$ cat config.mk
export PLATFORM = asap7
export DESIGN_NAME = encode_interp_multi
export DESIGN_NICKNAME = d
export VERILOG_FILES = /design/src/rtl/encode_interp_multi.sv
export SDC_FILE = /design/constraint.sdc
export NUM_CORES = 1
export LEC_CHECK = 0
export BUFFER_PORTS_ARGS = -buffer_cell BUFx2_ASAP7_75t_R
export CAP_MARGIN = 20
export CORE_MARGIN = 1
export CORE_UTILIZATION = 60
export CORNER = BC
export CTS_CLUSTER_DIAMETER = 15
export CTS_CLUSTER_SIZE = 16
export DETAILED_ROUTE_END_ITERATION = 16
export PLACE_DENSITY = 0.8
export SLEW_MARGIN = 25
export SYNTH_ARGS = -nofsm -noshare
export SYNTH_HDL_FRONTEND = slang
export SYNTH_SLANG_ARGS = --single-unit
$ cat constraint.sdc
# times in ps, capacitances in fF
create_clock -name clk_i -period 555 [get_ports clk_i]
set_clock_uncertainty 20 [all_clocks]
set_input_delay 27.75 -clock clk_i [delete_from_list [all_inputs] [get_ports clk_i]]
set_output_delay 27.75 -clock clk_i [all_outputs]
set_load 2 [all_outputs]
$ cat src/rtl/encode_interp_multi.sv
// encode_interp_multi: N-channel encoder interpolator with modulo wrap, wafer-zero, interval and stale detection
module encode_interp_multi #(
  parameter real TCQ = 0.1,
  parameter int NUM_CH = 2,
  parameter int ENCODE_WID = 20,
  parameter int ENCODE_MASK_WID = 18,
  parameter logic [NUM_CH-1:0] WRAP_EN = 2'b01,
  parameter int INTER_LOG2 = 12,
  parameter int INTER_TOL = 8,
  parameter int TIMEOUT = 16384,
  parameter int OUT_DIV = 4,
  parameter logic [NUM_CH*ENCODE_WID-1:0] FIRST_DELTA = {20'd12, 20'd8192}
) (
  input  logic                         clk_i,
  input  logic                         rst_i,
  input  logic                         mode_i,
  input  logic                         encode_update_i,
  input  logic [NUM_CH*ENCODE_WID-1:0] encode_pos_i,
  output logic                         precise_encode_en_o,
  output logic [NUM_CH*ENCODE_WID-1:0] precise_encode_o,
  output logic                         wafer_zero_flag_o,
  output logic                         encode_valid_o,
  output logic                         interval_err_o,
  output logic [1:0]                   state_o
);
  typedef enum logic [1:0] {IDLE = 2'd0, SEED = 2'd1, TRACK = 2'd2, STALE = 2'd3} state_t;
  localparam int EW = ENCODE_WID;
  localparam int M = ENCODE_MASK_WID;
  localparam int L = INTER_LOG2;
  localparam int AW = EW + L + 1;
  localparam int IW = ($clog2(TIMEOUT + 1) > L + 2) ? $clog2(TIMEOUT + 1) : L + 2;
  localparam int CW = (OUT_DIV > 1) ? $clog2(OUT_DIV) : 1;
  localparam int LO = (1 << L) - INTER_TOL;
  localparam int HI = (1 << L) + INTER_TOL;
  localparam logic [EW-1:0] MSK = EW'((64'd1 << M) - 64'd1);
  localparam logic [M-1:0] Q1 = M'(64'd1 << (M - 2));
  localparam logic [M-1:0] Q3 = M'(64'd3 << (M - 2));

  state_t state_q, state_d;
  logic [IW-1:0] ic_q, ic_d;
  logic [CW-1:0] cnt_q, cnt_d;
  logic stb_q, stb_d, en_q, en_d, wz_q, wz_d, err_q, err_d, have_q, have_d;
  logic [NUM_CH*EW-1:0] interp_all, out_q, out_d;
  logic live, live_d;
  logic [M-1:0] prev0, next0;

  assign live = (state_q == SEED) || (state_q == TRACK);

  for (genvar c = 0; c < NUM_CH; c++) begin : g_ch
    logic [EW-1:0] pos, base_q, base_d, delta_q, delta_d, interp_q, interp_d;
    logic signed [AW-1:0] acc_q, acc_d, dx, lim, sum;
    assign pos = encode_pos_i[c*EW +: EW];
    assign dx = {{(L + 1){delta_q[EW-1]}}, delta_q};
    assign lim = dx <<< L;
    assign sum = acc_q + dx;
    // Capture base/delta on update; otherwise ramp the accumulator and clamp at the predicted end point
    always_comb begin
      base_d = encode_update_i ? pos : base_q;
      delta_d = (encode_update_i && state_q != IDLE) ? pos - base_q : delta_q;
      acc_d = encode_update_i ? '0 :
              !(live && mode_i) ? acc_q :
              dx[AW-1] ? ((sum < lim) ? lim : sum) : ((sum > lim) ? lim : sum);
      interp_d = ((mode_i && state_q != STALE) ? base_q + acc_q[L +: EW] : base_q) & (WRAP_EN[c] ? MSK : '1);
    end
    // Per-channel state registers
    always_ff @(posedge clk_i) begin
      if (rst_i) begin
        base_q <= '0;
        delta_q <= FIRST_DELTA[c*EW +: EW];
        acc_q <= '0;
        interp_q <= '0;
      end else begin
        base_q <= base_d;
        delta_q <= delta_d;
        acc_q <= acc_d;
        interp_q <= interp_d;
      end
    end
    assign interp_all[c*EW +: EW] = interp_q;
  end

  // Next state, interval/strobe counters, output strobe pipeline and pulse flags
  always_comb begin
    state_d = state_q;
    if (encode_update_i) state_d = live ? TRACK : SEED;
    else if (live && ic_q >= IW'(TIMEOUT - 1)) state_d = STALE;
    live_d = (state_d == SEED) || (state_d == TRACK);
    ic_d = encode_update_i ? '0 : (ic_q == IW'(TIMEOUT)) ? ic_q : ic_q + 1'b1;
    cnt_d = (encode_update_i || cnt_q == CW'(OUT_DIV - 1)) ? '0 : cnt_q + 1'b1;
    stb_d = live && !encode_update_i && cnt_q == '0;
    en_d = stb_q && live_d;
    out_d = en_d ? interp_all : out_q;
    prev0 = out_q[M-1:0];
    next0 = interp_all[M-1:0];
    wz_d = WRAP_EN[0] && en_d && have_q && ((prev0 > Q3 && next0 < Q1) || (prev0 < Q1 && next0 > Q3));
    have_d = have_q || en_d;
    err_d = encode_update_i && state_q == TRACK && (int'(ic_q) + 1 < LO || int'(ic_q) + 1 > HI);
  end

  // Shared control and output registers
  always_ff @(posedge clk_i) begin
    if (rst_i) begin
      state_q <= IDLE;
      ic_q <= '0;
      cnt_q <= '0;
      stb_q <= 1'b0;
      en_q <= 1'b0;
      wz_q <= 1'b0;
      err_q <= 1'b0;
      have_q <= 1'b0;
      out_q <= '0;
    end else begin
      state_q <= state_d;
      ic_q <= ic_d;
      cnt_q <= cnt_d;
      stb_q <= stb_d;
      en_q <= en_d;
      wz_q <= wz_d;
      err_q <= err_d;
      have_q <= have_d;
      out_q <= out_d;
    end
  end

  assign precise_encode_en_o = en_q;
  assign precise_encode_o = out_q;
  assign wafer_zero_flag_o = wz_q;
  assign encode_valid_o = live;
  assign interval_err_o = err_q;
  assign state_o = state_q;
endmodule

==> results.md, run 1 <==
* Status: completed
* Die height at between 20 and 25 microns
* Worst Setup End Kind: register
* First-pass GRT wire length at between 10000 and 15000 microns
* Post-Syn Instances at between 2000 and 3000
* FFs w/ async S/R, synth at 0%
* Worst-margin pin slew at ~230 ps
* Post-synth top cells: DFFHQNx1, INVx1, BUFx2, XNOR2x2, NAND2x1
* Comb power frac at roughly 38%
* Synth area leaders: DFFHQNx1, XNOR2x2, OA211x2, NAND2x1, BUFx2
* Max-Cap Viols at 0
* Via Count at roughly 25000
* Final core occ at between 60% and 70%
* Crit path max fanout at 64
* Fin. max-slew vios at 0
* Synth area leader: DFFHQNx1
* Max stage delay on crit path at roughly 70 ps
* LEAKAGE at approximately 240 nW
* Port Buffers at slightly below 90
* Yosys warns at 1
* Vias/cell at ~8.7
* Final setup TNS at 0 ps
* CP Data Required Time at ~600 ps
* Critical path class: reg2reg
* Clk sinks at 246
* Root buffer cell: BUFx8
* Top Ports at 90
* Top cell type's share of synthesized area at between 20% and 30%
* Fin nets at between 2000 and 3000
* Core area at 519 sq um
* Total wire length after detailed routing at 7540 microns
* Number of setup buffers added after CTS at 0
* Arrival @ worst endpoint at 576 ps
* Register area share after synthesis at 22.7%
* Peak supply drop at 2.87 mV
* Fin crit period at 533 ps
* H-tree depth at 1
* GP Congestion at between 0.6 and 0.7
* GRT Total Usage at around 14%
* Setup Viol. Count Final at 0
* Starting Density at slightly above 60%
* Fin. Hold Viols at 0
* CP Launch Type: register
* Sw frac at between 30% and 40%
* Die Area at between 600 and 700 sq um
* # rows at between 80 and 90
* DRC violations left at 0
* Largest net degree at the start of global routing at 79
* Deepest clock path buffer count at 3
* CTS tree: done
* DR pass1 iterations at 4
* ANT cells at 0
* Tcrit/Tclk final at between 90 and 100%
* Clock Latency Late Sink at about 70 ps
* Post-CTS Resized at 0
* RSZ-0062 raised after global routing: no
* Synth Flop Type: DFFHQNx1
* Die Width at between 20 and 25 microns
* Netlist cell types at 49
* Ratio of cells with drive above 1 in the final layout at 44.3%
* Min Hold Slack at between 2 and 3 ps
* Register Area at approximately 72 sq um
* Area growth, synth to finish at 5.29%
* Detailed placement HPWL at approximately 5400 microns
* Most common cell in the netlist: DFFHQNx1
* Top delay family on crit path: compound AO/OA/AOI/OAI gates
* Wire per inst at between 2 and 3 microns
* Clock power frac at around a quarter
* Max-slew headroom at around 29%
* Clock slew at reported path FFs at about 12 ps
* Multi-input gate area at approximately 220 sq um
* Total grt overflow at 0
* Pwr dens at about 6500 nW/um^2
* 1st-iter DRT viols at 700
* Vias in the first global route at roughly 22000
* Cts bufs inserted at 19
* Routed Antenna Nets at 0
* Synthesized cell area at between 300 and 400 sq um
* Min-Delay Path Class: in2reg
* FF+latch count, synth at ~250
* Sequential power share at between 30% and 40%
* Int Pwr at between 0.001 and 0.0015 W
* Power Total at 0.00216 W
* Worst path slowest cell: DFFHQNx2
* Cells along the critical path: BUFx6f, OA22x2, AO21x1, OA21x2, OA31x2, XNOR2x2, XNOR2x2, OR4x1, OR4x1, OA31x2, AOI221x1, NOR2x1, BUFx3, OR3x1, OA211x2
* Syn_area_per_cell at between 0.1 and 0.15 sq um
* Number of fill cells at 2511
* Fmax at roughly 1900 MHz
* WP buf/inv at 2
* NetSw at 0.000750 W
[cell usage in the layout, fill, tap and decap left out, drive strengths merged, types with 7 or more instances in the layout]
cell / n
AND2: 104
AND3: 130
AND4: 78
AND5: 16
AO21: 130
AO22: 17
AO221: 23
AO32: 13
AOI21: 28
AOI211: 11
AOI221: 7
BUF: 324
DFFHQN: 246
FA: 12
INV: 229
MAJ: 98
NAND2: 182
NAND3: 11
NOR2: 53
OA21: 80
OA211: 179
OA22: 28
OA31: 10
OAI21: 65
OAI22: 9
OR2: 83
OR3: 144
OR4: 72
OR5: 10
XNOR2: 202
XOR2: 71
[area by class of cell]
class / instances / share of cell area [%]
clock inverter: 2 / 0.140
multi-input combinational: 1896 / 65.0
tie: 2 / 0.0263
sequential: 246 / 21.6
inverter: 228 / 3.01
clock buffer: 21 / 1.76
timing repair buffer: 303 / 7.05
tap: 168 / 1.47
[worst min-delay path, cell delays in order]
cell and delay (ps):
BUFx2 11, BUFx2 14, BUFx2 15, OA211x2 21
BUFx2 13
[cell families after synthesis]
family | count (synthesis) | share of synthesized area [%]
xor gates and xnor gates | 273 | 13.9
other | 1 | 0.0139
adders and majority gates | 110 | 4.85
DFF | 246 | 22.7
and+or+nand+nor | 889 | 26.0
buffers and inverters | 459 | 8.89
AOI/OAI and AO/OA | 624 | 23.6
[flip-flops by register name, indices dropped and copies added, names as in the netlist]
signal	count
have_q	1
g_ch.base_q	40
wafer_zero_flag_o	1
g_ch.delta_q	40
interval_err_o	1
precise_encode_o	38
state_o	2
g_ch.interp_q	38
ic_q	15
stb_q	1
precise_encode_en_o	1
g_ch.acc_q	66
cnt_q	2
[routing by layer]
| layer | wire, microns | part of all wire (%) | vias up | track usage, % |
|---|---|---|---|---|
| M1 | - | - | 9256 | - |
| M2 | 2750 | 36 | 13600 | 35.5 |
| M3 | 3630 | 48 | 2099 | 28.3 |
| M4 | 1040 | 14 | 125 | 2.89 |
| M5 | 121 | 1.6 | 0 | 1.64 |
| M6 | 0 | 0 | 0 | 0 |
| M7 | 0 | 0 | - | 0 |
[timing repair]
| action | in CTS | in global routing |
|---|---|---|
| endpoints found under the hold margin | 85 | 4 |
| setup endpoints to repair | 0 | 0 |
| hold buffers | 147 | 4 |
[final timing paths]
kind / start / endpoint / slack, ps / cells past startpoint
max: g_ch[1].delta_q[19] / g_ch[1].acc_q[26] / 22 / 15
min: encode_pos_i[3] / g_ch[0].base_q[3] / 3 / 5
max reg2reg: g_ch[1].delta_q[19] / g_ch[1].acc_q[26] / 22 / 15
min reg2reg: have_q / have_q / 18 / 1
[metrics by stage]
step,setup slack [ps],cell area [sq um],cells
after CTS,37.6,332,2862
after floorplan,46.7,316,2603
final,22.4,333,2866
after global placement,40.8,315,2692
after global routing,16.7,333,2866
after detailed placement,36.6,315,2692
[power by group through the flow]
stage / clock network (W) / logic [W] / registers, W
floorplan: 0 / 0.000747 / 0.000755
global placement: 0 / 0.000773 / 0.000803
detailed placement: 0 / 0.000779 / 0.000804
CTS: 0.000557 / 0.000806 / 0.000785
global route: 0.000576 / 0.000842 / 0.000788
finish: 0.000557 / 0.000821 / 0.000786
No activity file was read; power rests on OpenSTA's default activity.
==> inputs of run 2 (changes only) <==
--- a/config.mk
+++ b/config.mk
@@ -7,7 +7,7 @@
 export LEC_CHECK = 0
 export BUFFER_PORTS_ARGS = -buffer_cell BUFx2_ASAP7_75t_R
 export CAP_MARGIN = 20
-export CORE_MARGIN = 1
+export CORE_MARGIN = 0.5
 export CORE_UTILIZATION = 60
 export CORNER = BC
 export CTS_CLUSTER_DIAMETER = 15
==> results.md, run 2 (synthesis gave the netlist of run 1 again) <==
* Cts bufs inserted at 19
* GRT Total Usage at roughly 15%
* # rows at 84
* Core area at between 500 and 600 sq um
* Worst-margin pin slew at 213 ps
* Fin. max-slew vios at 0
* Sequential power share at around 37%
* DRC violations left at 0
* Register Area at between 70 and 80 sq um
* Ratio of cells with drive above 1 in the final layout at between 40% and 50%
* H-tree depth at 1
* Fin nets at approximately 2700
* Wire per inst at about 2.6 microns
* Status: completed
* Cells along the critical path: NOR2x1, FAx1, MAJx2, MAJx2, OA21x2, OA21x2, AO21x1, XNOR2x2, XNOR2x2, AND4x1, AND4x1, OA31x2, OAI21x1, NAND2x1, AO21x2, BUFx3, AND4x1, OR3x1
* Commonest non-fill, non-tap cell in the layout: DFFHQNx1
* Largest net degree at the start of global routing at between 100 and 150
* NetSw at about 0.00074 W
* Post-CTS Resized at 0
* Via Count at between 20000 and 25000
* Arrival @ worst endpoint at approximately 560 ps
* Sw frac at 34.4%
* Clk sinks at 246
* Port Buffers at 87
* Max-slew headroom at around a third
* Fin crit period at ~520 ps
* Total wire length after detailed routing at ~7300 microns
* Most used cell along the critical path: AND4x1
* DP Area at approximately 310 sq um
* Largest regs: g_ch.acc_q (66), g_ch.base_q (40), g_ch.delta_q (40)
* Area growth, synth to finish at 4.75%
* Starting Density at approximately three fifths
* Total grt overflow at 0
* 1st-iter DRT viols at just over 600
* Fin. Hold Viols at 0
* CP Data Required Time at about 600 ps
* Critical path class: reg2reg
* CTS tree: done
* Peak supply drop at 3.02 mV
* Top Ports at 90
* Max-Cap Viols at 0
* Int Pwr at between 0.001 and 0.0015 W
* Routed Antenna Nets at 0
* Top sig layer: M5
* Pwr dens at between 6000 and 7000 nW/um^2
* Routed M4 length at 1050 microns
* Die Area at 573 sq um
* LEAKAGE at approximately 240 nW
* Final core occ at between 60% and 70%
* Crit path max fanout at 22
* Detailed placement HPWL at around 5300 microns
* ANT cells at 0
* Largest Register: g_ch.acc_q
* Worst path slowest cell: DFFHQNx1
* Vias/cell at between 8 and 9
* Clock Latency Late Sink at about 67 ps
* First-pass GRT wire length at 11200 microns
* Die Width at around 24 microns
* Max stage delay on crit path at 52 ps
* Placed cells at 2690
* Final setup TNS at 0 ps
* Comb power frac at 38.1%
* Deepest clock path buffer count at 3
* Number of flip-flops in the largest register at 66
* Setup Viol. Count Final at 0
* CP Launch Type: register
* Number of fill cells at between 2000 and 2500
* Die height at approximately 24 microns
* Post-Layout Cell Count at ~2800
* Fmax at around 1900 MHz
* DR pass1 iterations at 4
* GP Congestion at between 0.6 and 0.7
* Tcrit/Tclk final at 94.4%
* Clock slew at reported path FFs at approximately 11 ps
* Clock power frac at approximately a quarter
* M3 wire len at approximately 3500 microns
* Min Hold Slack at 2.42 ps
* RSZ-0062 raised after global routing: no
* M2 Wirelength at 2720 microns
* Most frequent cells in the layout: DFFHQNx1, INVx1, BUFx2, XNOR2x2, NAND2x1
* Min-Delay Path Class: in2reg
* Final Cell Area at between 300 and 400 sq um
* Root buffer cell: BUFx8
* Vias in the first global route at 21800
* Multi-input gate area at 216 sq um
* Worst Setup End Kind: register
[run 2: changes by cell type in the layout (fill, tap and decap cells not counted)]
cell / before / now
BUFx16f: 16 / 17
CKINVDCx5p33: 1 / 0
BUFx6f: 7 / 2
INVx5: 0 / 1
BUFx2: 239 / 223
INVx3: 0 / 1
BUFx4f: 1 / 0
AO21x1: 128 / 127
BUFx3: 58 / 61
INVx8: 1 / 0
AO21x2: 2 / 3
[run 2: worst paths after layout]
kind / from / endpoint / slack (ps) / cells past startpoint
hold reg to reg: have_q / have_q / 17 / 1
hold / removal: encode_pos_i[9] / g_ch[0].base_q[9] / 2 / 5
setup / recovery: g_ch[0].acc_q[0] / g_ch[0].acc_q[23] / 31 / 18
setup reg to reg: g_ch[0].acc_q[0] / g_ch[0].acc_q[23] / 31 / 18
[run 2: stage by stage]
| stage | setup WS (ps) | power [W] |
|---|---|---|
| after global routing | 19.0 | 0.00219 |
| after global placement | 37.5 | 0.00157 |
| after floorplan | 46.7 | 0.00150 |
| after CTS | 36.3 | 0.00213 |
| final | 31.1 | 0.00214 |
| after detailed placement | 33.6 | 0.00158 |
[run 2: worst max-delay path, delay by kind of cell, from the launching register on]
family          cells  cell delay (ps)
compound gates      6              139
fa+ha+maj           3               72
xor+xnor            2               54
buf+inv             1               35
flops               1               52
simple gates        6              126
[run 2: area by class of cell]
class / count / share of cell area [%]
inverters: 228 / 3.03
tie cells: 2 / 0.0264
clock inverters: 2 / 0.0529
clock buffers: 20 / 1.73
multi-input cells: 1896 / 65.3
well taps: 168 / 1.48
flip-flops and latches: 246 / 21.7
repair buffers: 286 / 6.69
[run 2: per-layer routing]
layer	vias up	track usage, %
M1	9215	-
M2	13600	37.4
M3	1956	29.2
M4	106	3.55
M5	0	1.50
M6	0	0
M7	-	0
[run 2: power by group through the flow]
stage,combinational (W),sequential (W),clock [W]
2_1_floorplan,0.000747,0.000755,0
3_3_place_gp,0.000772,0.000803,0
3_5_place_dp,0.000780,0.000804,0
4_1_cts,0.000805,0.000785,0.000544
5_1_grt,0.000839,0.000788,0.000564
6_report,0.000816,0.000786,0.000542
[run 2: what timing repair did]
item | CTS | global route
hold endpoints to repair | 82 | 0
setup buffers | 0 | 0
hold buffers | 135 | 0
==> inputs of run 3 (changes only) <==
--- a/config.mk
+++ b/config.mk
@@ -13,7 +13,7 @@
 export CTS_CLUSTER_DIAMETER = 15
 export CTS_CLUSTER_SIZE = 16
 export DETAILED_ROUTE_END_ITERATION = 16
-export PLACE_DENSITY = 0.8
+export PLACE_DENSITY_LB_ADDON = 0.08
 export SLEW_MARGIN = 25
 export SYNTH_ARGS = -nofsm -noshare
 export SYNTH_HDL_FRONTEND = slang
==> constraint.sdc (replaced) <==
# times in ps, capacitances in fF
create_clock -name clk_i -period 635 [get_ports clk_i]
set_clock_uncertainty 20 [all_clocks]
set_input_delay 31.75 -clock clk_i [delete_from_list [all_inputs] [get_ports clk_i]]
set_output_delay 31.75 -clock clk_i [all_outputs]
set_load 2 [all_outputs]
==> results.md, run 3 (synthesis gave the netlist of run 1 again) <==
* Total grt overflow at 0
* H-tree depth at 1
* CP Data Required Time at around 680 ps
* Status: completed
* GP Congestion at about 0.63
* DP Worst Slack at about 70 ps
* Max-Cap Viols at 0
* Via Count at approximately 24000
* Worst Hold Endpoint: g_ch[1].delta_q[18]
* Clock Latency Late Sink at 68 ps
* Critical path class: reg2reg
* Top delay family on crit path: compound AO/OA/AOI/OAI gates
* Area growth, synth to finish at 3.63%
* Number of fill cells at between 2000 and 3000
* RSZ-0062 raised after global routing: no
* Final Cell Area at about 330 sq um
* Largest Register: g_ch.acc_q
* Fin. max-slew vios at 0
* Starting Density at between 60% and 70%
* Int Pwr at about 0.0012 W
* Worst hold start: encode_pos_i[37]
* Fin nets at between 2000 and 3000
* Vias in the first global route at roughly 21000
* 1st-iter DRT viols at roughly 810
* DP Area at about 310 sq um
* R2r setup slk at about 65 ps
* Top Ports at 90
* Fin. Hold Viols at 0
* Worst-margin pin slew at about 220 ps
* # rows at 84
* Most frequent cells in the layout: DFFHQNx1, INVx1, BUFx2, XNOR2x2, NAND2x1
* Wire per inst at ~2.7 microns
* R2R depth at 18
* Worst Setup End Kind: register
* Detailed placement HPWL at around 5300 microns
* Die Area at 573 sq um
* Final setup TNS at 0 ps
* Peak supply drop at ~2.5 mV
* First-pass GRT wire length at around 11000 microns
* Post-CTS Resized at 0
* Comb power frac at between 30% and 40%
* DR pass1 iterations at 4
* Routed Antenna Nets at 0
* Commonest non-fill, non-tap cell in the layout: DFFHQNx1
* RR Endpoint: g_ch[1].acc_q[0]
* Die height at about 24 microns
* Fin crit period at about 570 ps
* Ratio of cells with drive above 1 in the final layout at 42.8%
* Largest net degree at the start of global routing at 81
* WP buf/inv at 3
* Hold buffer count at CTS at roughly 120
* Clock power frac at a little over a quarter
* Cts bufs inserted at 19
* DRC violations left at 0
* Arrival @ worst endpoint at roughly 620 ps
* Root buffer cell: BUFx8
* CP Launch Type: register
* Min-Delay Path Class: in2reg
* ANT cells at 0
* Setup Viol. Count Final at 0
* Tcrit/Tclk final at ~90%
* Number of setup buffers added after CTS at 0
* Crit path max fanout at 21
* Die Width at roughly 24 microns
* CTS tree: done
* Sw frac at 34.2%
* Core area at about 520 sq um
* Cells along the critical path: INVx1, FAx1, MAJx2, OA21x2, OR4x1, AO21x1, OA221x2, XNOR2x2, XNOR2x2, INVx1, OR4x1, OR5x1, NAND2x1, AOI221x1, BUFx3, NOR2x1, AOI221x1, OA21x2
* Final worst slack at between 60 and 70 ps
* Worst path slowest cell: AOI221x1
* Sequential power share at a little under two fifths
* LEAKAGE at about 240 nW
* RR Startpoint: g_ch[1].delta_q[1]
* Clock slew at reported path FFs at 12 ps
* Vias/cell at roughly 8.7
* Hold path depth at 5
* Clk sinks at ~250
* Final core occ at 63.0%
* Fmax at approximately 1800 MHz
* Total wire length after detailed routing at approximately 7500 microns
* Max-slew headroom at 30.9%
* Deepest clock path buffer count at 3
* Number of flip-flops in the largest register at 66
* Largest regs: g_ch.acc_q (66), g_ch.base_q (40), g_ch.delta_q (40)
* Port Buffers at 87
* Pwr dens at 5790 nW/um^2
* GRT Total Usage at approximately 15%
* Max stage delay on crit path at approximately 60 ps
* NetSw at between 0.0006 and 0.0007 W
==> run 3: changes by cell type in the layout (fill, tap and decap cells not counted), sizes merged <==
cell and delta:
INV -2, BUF -52
==> run 3: power by group through the flow <==
stage / sequential [W] / clock, W / combinational [W]
final: 0.000698 / 0.000513 / 0.000686
after global routing: 0.000700 / 0.000531 / 0.000707
after CTS: 0.000697 / 0.000514 / 0.000676
after detailed placement: 0.000713 / 0 / 0.000656
after global placement: 0.000712 / 0 / 0.000653
after floorplan: 0.000660 / 0 / 0.000653
==> run 3: area by class of cell <==
type	instances	area (sq um)	area share (%)
multi-input combinational	1896	216	66.0
clock buffer	23	6.52	1.99
tie	2	0.0875	0.0267
sequential	246	71.7	21.9
tap	168	4.90	1.50
timing repair buffer	231	18.0	5.50
inverter	228	10.0	3.06
==> run 3: metal layers <==
layer  up-vias  wire [microns]  track usage, %
M7           -               0               0
M6           0               0               0
M5           0             143            2.17
M4         134             900            3.31
M3        1771            3480            28.9
M2       13300            3030            39.4
M1        9110               -               -
==> run 3: worst max path at each step <==
stage	start	end	slack, ps	cells after the start
final	g_ch[1].delta_q[1]	g_ch[1].acc_q[0]	65	18
after global routing	g_ch[1].delta_q[1]	g_ch[1].acc_q[0]	50	18
after CTS	g_ch[1].delta_q[0]	g_ch[1].acc_q[0]	70	17
after detailed placement	g_ch[1].delta_q[0]	g_ch[1].acc_q[5]	70	17
after global placement	g_ch[1].delta_q[0]	g_ch[1].acc_q[0]	76	17
after floorplan	g_ch[1].base_q[1]	g_ch[1].interp_q[19]	127	23
==> run 3: through the flow <==
step	power (W)	hold WS [ps]	cells
after floorplan	0.00131	15.3	2603
after global placement	0.00136	16.3	2646
after detailed placement	0.00137	16.7	2646
after CTS	0.00189	0.00589	2790
after global routing	0.00194	1.30	2794
final	0.00190	2.66	2794
==> run 3: worst register-to-register path, stage delays in order, from the launching register on <==
cell	delay [ps]
DFFHQNx1	49
INVx1	26
FAx1	24
MAJx2	27
OA21x2	21
OR4x1	28
AO21x1	22
OA221x2	29
XNOR2x2	28
XNOR2x2	25
INVx1	7
OR4x1	29
OR5x1	31
NAND2x1	14
AOI221x1	18
BUFx3	25
NOR2x1	55
AOI221x1	64
OA21x2	28
